==> config.mk <==
export PLATFORM = asap7
export DESIGN_NAME = instr_decoder
export DESIGN_NICKNAME = d
export VERILOG_FILES = /design/src/rtl/instr_decoder_pkg.sv /design/src/rtl/instr_decoder_regfile.sv /design/src/rtl/instr_decoder.sv
export SDC_FILE = /design/constraint.sdc
export NUM_CORES = 2
export LEC_CHECK = 0
export BUFFER_PORTS_ARGS = -buffer_cell BUFx2_ASAP7_75t_R
export CORE_AREA = 1 1 50.5 50.7
export CORNER = TC
export CTS_CLUSTER_SIZE = 8
export DETAILED_ROUTE_END_ITERATION = 16
export DIE_AREA = 0 0 51.5 51.7
export GPL_TIMING_DRIVEN = 0
export PLACE_DENSITY = 0.68
export SLEW_MARGIN = 20
export SYNTH_ARGS = -nofsm -noshare
export SYNTH_HDL_FRONTEND = slang
export SYNTH_SLANG_ARGS = --single-unit
==> constraint.sdc <==
# times in ps, capacitances in fF
create_clock -name clk -period 590 [get_ports clk]
set_input_delay 29.5 -clock clk [delete_from_list [all_inputs] [get_ports clk]]
set_output_delay 29.5 -clock clk [all_outputs]
set_load 0.5 [all_outputs]
==> src/rtl/instr_decoder_pkg.sv <==
// Shared encodings for the decoder and the ALU: MIPS opcodes/functs, operation IDs,
// FSM state encoding and the instruction field decode helper.
package instr_decoder_pkg;

    localparam logic [5:0] OP_RTYPE = 6'h00;
    localparam logic [5:0] OP_ADDI  = 6'h08;
    localparam logic [5:0] OP_ADDIU = 6'h09;
    localparam logic [5:0] OP_SLTI  = 6'h0A;
    localparam logic [5:0] OP_ANDI  = 6'h0C;
    localparam logic [5:0] OP_ORI   = 6'h0D;

    localparam logic [5:0] FN_SLL  = 6'h00;
    localparam logic [5:0] FN_SRL  = 6'h02;
    localparam logic [5:0] FN_ADD  = 6'h20;
    localparam logic [5:0] FN_ADDU = 6'h21;
    localparam logic [5:0] FN_SUB  = 6'h22;
    localparam logic [5:0] FN_SUBU = 6'h23;
    localparam logic [5:0] FN_AND  = 6'h24;
    localparam logic [5:0] FN_OR   = 6'h25;
    localparam logic [5:0] FN_SLT  = 6'h2A;

    localparam logic [31:0] ID_NONE  = 32'd0;
    localparam logic [31:0] ID_ADD   = 32'd1;
    localparam logic [31:0] ID_SUB   = 32'd2;
    localparam logic [31:0] ID_ADDU  = 32'd3;
    localparam logic [31:0] ID_SUBU  = 32'd4;
    localparam logic [31:0] ID_ADDI  = 32'd5;
    localparam logic [31:0] ID_ADDIU = 32'd6;
    localparam logic [31:0] ID_AND   = 32'd7;
    localparam logic [31:0] ID_OR    = 32'd8;
    localparam logic [31:0] ID_ANDI  = 32'd9;
    localparam logic [31:0] ID_ORI   = 32'd10;
    localparam logic [31:0] ID_SLL   = 32'd11;
    localparam logic [31:0] ID_SRL   = 32'd12;
    localparam logic [31:0] ID_SLT   = 32'd24;

    typedef enum logic [1:0] {
        ST_IDLE   = 2'd0,
        ST_DECODE = 2'd1,
        ST_WB     = 2'd2
    } state_e;

    typedef struct packed {
        logic        legal;
        logic [31:0] id;
        logic [4:0]  dest;
        logic [4:0]  rs_addr;
        logic        shift;
        logic        use_imm;
        logic        imm_sext;
    } dec_t;

    function automatic dec_t decode_instr(input logic [31:0] w);
        dec_t d;
        d         = '0;
        d.rs_addr = w[25:21];
        d.legal   = 1'b1;
        if (w[31:26] == OP_RTYPE) begin
            d.dest = w[15:11];
            case (w[5:0])
                FN_ADD:  d.id = ID_ADD;
                FN_SUB:  d.id = ID_SUB;
                FN_ADDU: d.id = ID_ADDU;
                FN_SUBU: d.id = ID_SUBU;
                FN_AND:  d.id = ID_AND;
                FN_OR:   d.id = ID_OR;
                FN_SLT:  d.id = ID_SLT;
                FN_SLL, FN_SRL: begin
                    // shifts take their source from the rt field, amount from shamt
                    d.id      = (w[5:0] == FN_SLL) ? ID_SLL : ID_SRL;
                    d.shift   = 1'b1;
                    d.rs_addr = w[20:16];
                end
                default: d.legal = 1'b0;
            endcase
        end else begin
            d.dest    = w[20:16];
            d.use_imm = 1'b1;
            case (w[31:26])
                OP_ADDI:  begin d.id = ID_ADDI;  d.imm_sext = 1'b1; end
                OP_ADDIU: begin d.id = ID_ADDIU; d.imm_sext = 1'b1; end
                OP_SLTI:  begin d.id = ID_SLT;   d.imm_sext = 1'b1; end
                OP_ANDI:  d.id = ID_ANDI;
                OP_ORI:   d.id = ID_ORI;
                default:  d.legal = 1'b0;
            endcase
        end
        if (!d.legal) begin
            d.id = ID_NONE;
        end
        return d;
    endfunction

endpackage

==> src/rtl/instr_decoder_regfile.sv <==
// 32x32 register file: two operand read ports, one write port, one debug read port.
// Register 0 is hardwired to zero.
module regfile (
    input  logic        clk,
    input  logic        rst_n,
    input  logic [4:0]  ra_addr,
    output logic [31:0] ra_data,
    input  logic [4:0]  rb_addr,
    output logic [31:0] rb_data,
    input  logic [4:0]  dbg_addr,
    output logic [31:0] dbg_data,
    input  logic        wr_en,
    input  logic [4:0]  wr_addr,
    input  logic [31:0] wr_data
);

    logic [31:0] regs_q [32];

    always_ff @(posedge clk or negedge rst_n) begin
        if (!rst_n) begin
            for (int i = 0; i < 32; i++) begin
                regs_q[i] <= '0;
            end
        end else if (wr_en && (wr_addr != 5'd0)) begin
            regs_q[wr_addr] <= wr_data;
        end
    end

    assign ra_data  = (ra_addr  == 5'd0) ? 32'd0 : regs_q[ra_addr];
    assign rb_data  = (rb_addr  == 5'd0) ? 32'd0 : regs_q[rb_addr];
    assign dbg_data = (dbg_addr == 5'd0) ? 32'd0 : regs_q[dbg_addr];

endmodule

==> src/rtl/instr_decoder.sv <==
// Three-cycle MIPS-subset decoder: captures an instruction, presents operands to an
// external ALU, and writes the ALU result back to its register file.
module instr_decoder
    import instr_decoder_pkg::*;
#(
    parameter logic [31:0] RESET_PC = 32'h0000_0000
) (
    input  logic        clk,
    input  logic        rst_n,
    input  logic        instr_valid,
    input  logic [31:0] instr_word,
    output logic        instr_ready,
    output logic [31:0] instr_ID,
    output logic [31:0] rs,
    output logic [31:0] rt,
    output logic [31:0] initial_pc,
    input  logic [31:0] rd,
    input  logic [31:0] pc,
    output logic        illegal,
    output logic [31:0] retired,
    input  logic [4:0]  dbg_addr,
    output logic [31:0] dbg_data
);

    state_e      state_q, state_d;
    logic [31:0] instr_q, instr_d;
    logic [31:0] pc_q, pc_d;
    logic [31:0] retired_q, retired_d;
    logic        illegal_q, illegal_d;
    dec_t        dec;
    logic        wr_en;
    logic [31:0] ra_data, rb_data;
    logic [31:0] imm_ext;

    assign dec = decode_instr(instr_q);

    always_comb begin
        state_d   = state_q;
        instr_d   = instr_q;
        pc_d      = pc_q;
        retired_d = retired_q;
        illegal_d = 1'b0;
        case (state_q)
            ST_IDLE: begin
                if (instr_valid) begin
                    instr_d = instr_word;
                    state_d = ST_DECODE;
                end
            end
            ST_DECODE: begin
                state_d   = ST_WB;
                illegal_d = !dec.legal;
            end
            ST_WB: begin
                state_d = ST_IDLE;
                pc_d    = pc;
                if (dec.legal) begin
                    retired_d = retired_q + 32'd1;
                end
            end
            default: state_d = ST_IDLE;
        endcase
    end

    always_ff @(posedge clk or negedge rst_n) begin
        if (!rst_n) begin
            state_q   <= ST_IDLE;
            instr_q   <= '0;
            pc_q      <= RESET_PC;
            retired_q <= '0;
            illegal_q <= 1'b0;
        end else begin
            state_q   <= state_d;
            instr_q   <= instr_d;
            pc_q      <= pc_d;
            retired_q <= retired_d;
            illegal_q <= illegal_d;
        end
    end

    assign wr_en   = (state_q == ST_WB) && dec.legal;
    assign imm_ext = dec.imm_sext ? {{16{instr_q[15]}}, instr_q[15:0]} : {16'd0, instr_q[15:0]};

    regfile u_regfile (
        .clk      (clk),
        .rst_n    (rst_n),
        .ra_addr  (dec.rs_addr),
        .ra_data  (ra_data),
        .rb_addr  (instr_q[20:16]),
        .rb_data  (rb_data),
        .dbg_addr (dbg_addr),
        .dbg_data (dbg_data),
        .wr_en    (wr_en),
        .wr_addr  (dec.dest),
        .wr_data  (rd)
    );

    assign instr_ready = (state_q == ST_IDLE);
    assign instr_ID    = (state_q == ST_IDLE) ? ID_NONE : dec.id;
    assign rs          = ra_data;
    assign rt          = dec.shift   ? {27'd0, instr_q[10:6]} :
                         dec.use_imm ? imm_ext : rb_data;
    assign initial_pc  = pc_q;
    assign illegal     = illegal_q;
    assign retired     = retired_q;

endmodule
Word level (Yosys, flattened, before mapping)

Index checks and enable logic that the tools add are counted.

Bits in registers: 1123
Logic and storage cells: 113
Output and inout bits: 194

Reduce and logical (&&, ||, !) cells: 17
Order comparisons: 5
Mux-type cells: 33
Add/subtract/negate cells: 1
Bitwise logic cells: 4
Equal/unequal tests: 16

Operators by type and width:

| kind                                                      | number |
|---|---|
| bitwise mux 1024 bit                                      | 1 |
| binary-select mux 32 bit (select 5 bit)                   | 3 |
| 2-to-1 mux 32 bit                                         | 15 |
| demux 32 bit (select 5 bit)                               | 1 |
| equality test 6 bit (second input constant)               | 7 |
| one-hot mux 5 bit (8 select lines)                        | 1 |
| 2-to-1 mux 38 bit                                         | 1 |
| adder 32 x 1 -> 32 bit (second input constant)            | 1 |
| equality test 6 x 4 -> 1 bit (second input constant)      | 5 |
| one-hot mux 5 bit (5 select lines)                        | 1 |
| greater-or-equal comparator 6 bit (second input constant) | 4 |
| NOT 5 -> 6 bit                                            | 4 |
| logical NOT 5 bit                                         | 3 |
| logical NOT 6 bit                                         | 2 |
| 2-to-1 mux 6 bit                                          | 2 |
| OR reduction 9 bit                                        | 1 |
| equality test 6 x 2 -> 1 bit (second input constant)      | 1 |
| < comparator 6 x 1 -> 1 bit (second input constant)       | 1 |
| nonzero test 5 bit                                        | 1 |
| OR reduction 5 bit                                        | 1 |
| 2-to-1 mux 1 bit                                          | 4 |
| 2-to-1 mux 2 bit                                          | 2 |
| one-hot mux 2 bit (2 select lines)                        | 1 |
| AND reduction 2 bit                                       | 2 |
| 9 further kinds                                           | 11 |

Longest topological paths before layout

Depth after elaboration: 10
Depth in mapped cells: 12
Depth with buffers taken out: 7

Modules after synthesis

From an unflattened synthesis, not the netlist that was laid out.

Cell total of the unflattened synthesis: 9169
Area, all modules: 1149.400 um^2

By module, submodules not included:

| module        | instances | cells each | seq. area each (um^2) | area each (um^2) |
|---|---|---|---|---|
| regfile       | 1         | 8515       | 376.047               | 1061.934 |
| instr_decoder | 1         | 654        | 37.529                | 87.465 |

Worst setup path before layout

Ideal clock, no wire load.

Path kind: reg2reg
From: register instr_q[27]
To: register u_regfile.regs_q[153] (netlist bit)
Clock period less this slack: 398.5 ps
Data arrival time: 379.8 ps
Stages on the path, launching flop included: 12
Setup slack: 191.5 ps
Library setup time: 18.8 ps
Path through: DFFASRHQNx1 > AND4x2 > NAND2x1 > BUFx3 > AO21x2 > AOI211x1 > OA211x2 > BUFx4f > BUFx12f > BUFx3 > AND4x1 > AO21x2

Word-level cells in the longest chain between the ends: 8
Elaborated cells on any way between the ends: 19
Classes of those cells: 2 x order compare; 5 x eq/ne; 5 x mux; 1 x bitwise; 6 x reduce/logical

RTL lines:

| item                                                                                                          | RTL line                    | RTL |
|---|---|---|
| start: declaration                                                                                            | instr_decoder.sv:26         | `logic [31:0] instr_q, instr_d;` |
| start signal: assignment                                                                                      | instr_decoder.sv:74         | `instr_q <= instr_d;` |
| logical NOT 6 bit                                                                                             | instr_decoder_pkg.sv:58     | `if (w[31:26] == OP_RTYPE) begin` |
| 2-to-1 mux 38 bit *                                                                                           | instr_decoder_pkg.sv:58     |  |
| NOT 5 -> 6 bit (implied by the code)                                                                          | instr_decoder_regfile.sv:25 | `regs_q[wr_addr] <= wr_data;` |
| greater-or-equal comparator 6 bit (implied by the code) / < comparator 6 x 1 -> 1 bit (equally long branches) | instr_decoder_regfile.sv:25 |  |
| logical AND 1 bit (implied by the code)                                                                       | instr_decoder_regfile.sv:25 |  |
| 2-to-1 mux 32 bit (implied by the code)                                                                       | instr_decoder_regfile.sv:25 |  |
| demux 32 bit (select 5 bit)                                                                                   | instr_decoder_regfile.sv:25 |  |
| bitwise mux 1024 bit                                                                                          | instr_decoder_regfile.sv:25 |  |
| end signal: indexed assignment                                                                                | instr_decoder_regfile.sv:25 |  |
| end: declaration                                                                                              | instr_decoder_regfile.sv:17 | `logic [31:0] regs_q [32];` |

Mark *: on every way between the ends. The rest lies on a longest branch, timed or not.
A chain may end at the register's enable or synchronous reset.

Final worst setup path

From: register instr_q[4]
To: output port rs[17]

Word-level cells in the longest chain between the ends: 9
Elaborated cells on any way between the ends: 11
Classes of those cells: 1 x eq/ne; 6 x mux; 1 x bitwise; 3 x reduce/logical

RTL lines:

| item                                                                     | RTL line                    | RTL |
|---|---|---|
| equality test 6 x 2 -> 1 bit / logical NOT 6 bit (equally long branches) | instr_decoder_pkg.sv:60     | `case (w[5:0])` |
| OR reduction 2 bit *                                                     | --                          |  |
| 2-to-1 mux 6 bit *                                                       | instr_decoder_pkg.sv:60     |  |
| 2-to-1 mux 6 bit *                                                       | instr_decoder_pkg.sv:58     |  |
| NOT 5 -> 6 bit (implied by the code)                                     | instr_decoder_regfile.sv:29 | `assign ra_data = (ra_addr == 5'd0) ? 32'd0 : regs_q[ra_addr];` |
| binary-select mux 32 bit (select 5 bit)                                  | instr_decoder_regfile.sv:29 |  |
| 2-to-1 mux 32 bit (implied by the code) (2 in a row)                     | instr_decoder_regfile.sv:29 |  |
| 2-to-1 mux 32 bit *                                                      | instr_decoder_regfile.sv:29 |  |
| end: declaration                                                         | instr_decoder.sv:14         | `output logic [31:0] rs,` |

Mark *: on every way between the ends. The rest lies on a longest branch, timed or not. The select of a mux whose other input is x is not followed.

==> impl_metrics.json <==
{
  "setup.worst_path.start_class": "flop",
  "regArea_um2": 413.6,
  "rsz0062_at_grt": "true",
  "grt_pass1_wl_um": 100700,
  "initial_core_util_pct": 49.82,
  "grt_max_degree": 79,
  "syn-cell-area_um2": 1218,
  "gp_congestion": 0.9830,
  "clk_pin_slew_ps": 12,
  "synth_comb_area_leader": "compound AO/OA/AOI/OAI gates",
  "slew_violations": 0,
  "p_switching_mw": 5.496,
  "ys_ff_latch": 1091,
  "synthFlopType": "DFFASRHQNx1",
  "critPathRequiredTime_ps": 561,
  "status": "finished, violations left",
  "yosysUniqueCellTypes": 47,
  "drc_errors": 0,
  "synth-simple-area-share_pct": 20.13,
  "worst_ep_arrival_time_ps": 638,
  "finalNonFillerCells": 12750,
  "critPathCapture": "rs[17]",
  "r2r_start": "instr_q[31]$_DFFE_PN0P_",
  "ctsRootBufferMaster": "BUFx16f",
  "cts_buffers": 154,
  "crit_type": "reg2out",
  "clock_skew_ps": 26.14,
  "dr.pass1.iters": 9,
  "grt_use_total_pct": 35.20,
  "clock_power_share_pct": 30.9,
  "hold_path.class": "in2reg",
  "final_layout_size_suffix_gt1_share_pct": 36.86,
  "dp_hpwl_um": 61260,
  "synth_warnings": 1,
  "multiInputGateArea_um2": 670.5,
  "antenna_cells": 0,
  "violations": "negative setup slack",
  "ir_drop_mv": 4.712,
  "vias": 147000,
  "synthTopCellsByArea": "DFFASRHQNx1 34%, AO21x1 12%, OA211x2 9.4%",
  "cts_tree": "built",
  "combPwrFrac_pct": 52.0,
  "core_area_um2": 2444,
  "grt_remaining_overflow": 0,
  "yosysSeqAreaShare_pct": 33.96,
  "synth_compound_area_share_pct": 34.35,
  "die_h_um": 51.70,
  "syn-instance-count": 10020,
  "die_area_um2": 2663,
  "synth_area_per_cell_um2": 0.1216,
  "postRouteAntennaNets": 0,
  "r2r.worst_path.cells": 10,
  "io_pins": 298,
  "p_int_mw": 6.834,
  "p_seq_share_pct": 17.1,
  "fmax_ghz": 1.498,
  "drt-initial-drc-count": 8062,
  "synthAdderAreaFrac_pct": 0.01078,
  "relSlewSlack_pct": 18.38,
  "synth_top_area_share_pct": 33.96,
  "vias_per_cell": 11.52,
  "cts_num_sinks": 1091,
  "setup_viol": 231,
  "period_needed_ps": 667.4,
  "drt_wl_total_um": 82940,
  "regToRegSetupSlack_ps": -29,
  "p_leak_nw": 1270,
  "yosys.area_share.xor_xnor_pct": 0.3819,
  "cp_max_fo": 10,
  "hold_ws_ps": 6.351,
  "hold_viol": 0,
  "end_kind": "output pin",
  "reg2reg_to": "u_regfile.regs_q[869]$_DFFE_PN0P_",
  "syn2layout_area_growth_pct": 20.91,
  "cp-startpoint": "instr_q[4]$_DFFE_PN0P_",
  "worst_slack_ps": -77.43,
  "dp.cells": 11870,
  "power_per_cell_area_nw_per_um2": 8376,
  "port_buffers": 266,
  "tightest_slew_ps": 261.2,
  "grt_pass1_vias": 111100,
  "die_x_um": 51.50,
  "async_flop_share_pct": 100.0,
  "nNetsFinal": 12390,
  "cts_buffer_depth": 3,
  "rows": 183,
  "yosys.area.top_type": "DFFASRHQNx1",
  "h-tree-depth": 4,
  "drv_cap": 0,
  "n_fill_cell": 13000,
  "clk_latency_ps": 139,
  "post-route-period-util_pct": 113.1,
  "power_switching_share_pct": 44.57,
  "post_drt_wl_per_cell_um": 6.503
}
cell usage after synthesis, types with 12 or more instances:
cell and count:
AND2x2 208, AND3x1 177, AND4x1 645, AO211x2 26
AO21x1 1663, AO21x2 88, AO221x1 132, AO32x1 91
AOI211x1 71, AOI21x1 66, AOI22x1 25, BUFx2 1068
BUFx3 90, BUFx4f 12, DFFASRHQNx1 1091, INVx1 1077
NAND2x1 1159, NOR2x1 171, OA211x2 983, OA21x2 708
OA22x2 13, OA33x2 19, OAI21x1 34, OAI22x1 27
OR3x1 197, OR4x1 56, OR5x1 23, XNOR2x2 29
state kept, by name (all words and copies together), names as in the netlist:
register and cells:
u_regfile.regs_q 992, initial_pc 32, instr_q 32, retired 32, state_q 2, illegal 1
power groups by stage:
stage                     sequential (mW)  combinational, mW  clock, mW
after floorplan                      2.02               3.37          0
after global placement               2.13               5.10          0
after detailed placement             2.11               5.15          0
after CTS                            2.09               5.72       3.74
after global routing                 2.11               6.07       3.83
final                                2.11               6.41       3.81
logic make-up (layout without fill, tap and decap cells):
group,after synthesis,in the layout
adder cells (fa/ha/maj),1,1
XOR/XNOR,29,29
AO/OA/AOI/OAI,3974,3974
other,2,1118
AND/OR/NAND/NOR,2662,2663
buffers and inverters,2257,3420
flip-flops,1091,1091
critical path, cell delays in order (launching register included):
cell	delay (ps)
DFFASRHQNx1	62
AND5x2	64
BUFx6f	31
NAND3x2	20
OAI21x1	21
BUFx6f	25
BUFx6f	24
BUFx6f	20
AND2x4	23
BUFx12f	23
AOI221x1	50
AO221x2	60
OA21x2	29
BUFx2	22
cell usage in the layout, fill, tap and decap left out, types with 96 or more instances in the layout:
cell            n
NOR2x1        168
INVx1        1074
OA21x2        708
AND2x2        203
AND3x1        171
BUFx2        1524
OR3x1         186
DFFASRHQNx1  1091
AO221x1       119
TIEHIx1      1091
AO21x1       1655
BUFx6f        143
BUFx3         273
NAND2x1      1149
BUFx24        172
OA211x2       983
AO21x2         96
BUFx12f       118
AND4x1        626
repair_timing:
action                                  in CTS  in global routing
endpoints found under the hold margin      817                  0
cloned                                      18                  7
setup buffers                               99                 41
hold buffers                               556                  0
endpoints found under the setup margin      64                 62
pin swaps                                  142                101
metal layers:
| metal | routed length, um | track usage (%) | up-vias |
|---|---|---|---|
| M7 | 2082 | 6.005 | - |
| M6 | 4279 | 9.732 | 821 |
| M5 | 12740 | 31.23 | 3016 |
| M4 | 19910 | 32.90 | 9423 |
| M3 | 28350 | 52.53 | 24790 |
| M2 | 15580 | 53.78 | 70150 |
| M1 | - | - | 38760 |
cell type report:
class	instances	area share [%]
buffer	1171	8.002
clock buffer	157	4.656
clock inverter	12	0.2733
inverter	1078	3.211
multi-input combinational	6667	45.54
sequential	1091	28.09
tap	458	0.9071
tie	1118	3.321
timing repair buffer	1002	5.994
worst min path at each step:
stage / start / end / slack, ps / cells after the start
floorplan: rst_n / illegal$_DFF_PN0_ / 8 / 0
global placement: instr_word[8] / instr_q[8]$_DFFE_PN0P_ / 54 / 2
detailed placement: rst_n / u_regfile.regs_q[327]$_DFFE_PN0P_ / 47 / 1
CTS: rd[20] / u_regfile.regs_q[116]$_DFFE_PN0P_ / 0.5 / 6
global route: rd[23] / u_regfile.regs_q[503]$_DFFE_PN0P_ / 5 / 6
finish: rd[23] / u_regfile.regs_q[503]$_DFFE_PN0P_ / 6 / 6
per-stage QoR:
step	power, mW	instance area, um2	setup WS (ps)	util (%)	TNS [ps]
floorplan	5.393	1267	191.5	-	0
global placement	7.233	1299	-1697	53.16	-1679940
detailed placement	7.267	1306	-16.29	53.45	-79.80
CTS	11.55	1463	-76.28	59.84	-2638
global route	12.01	1472	-48.00	60.24	-1392
finish	12.33	1472	-77.43	60.24	-4390
Power figures use the tool's default switching activity.
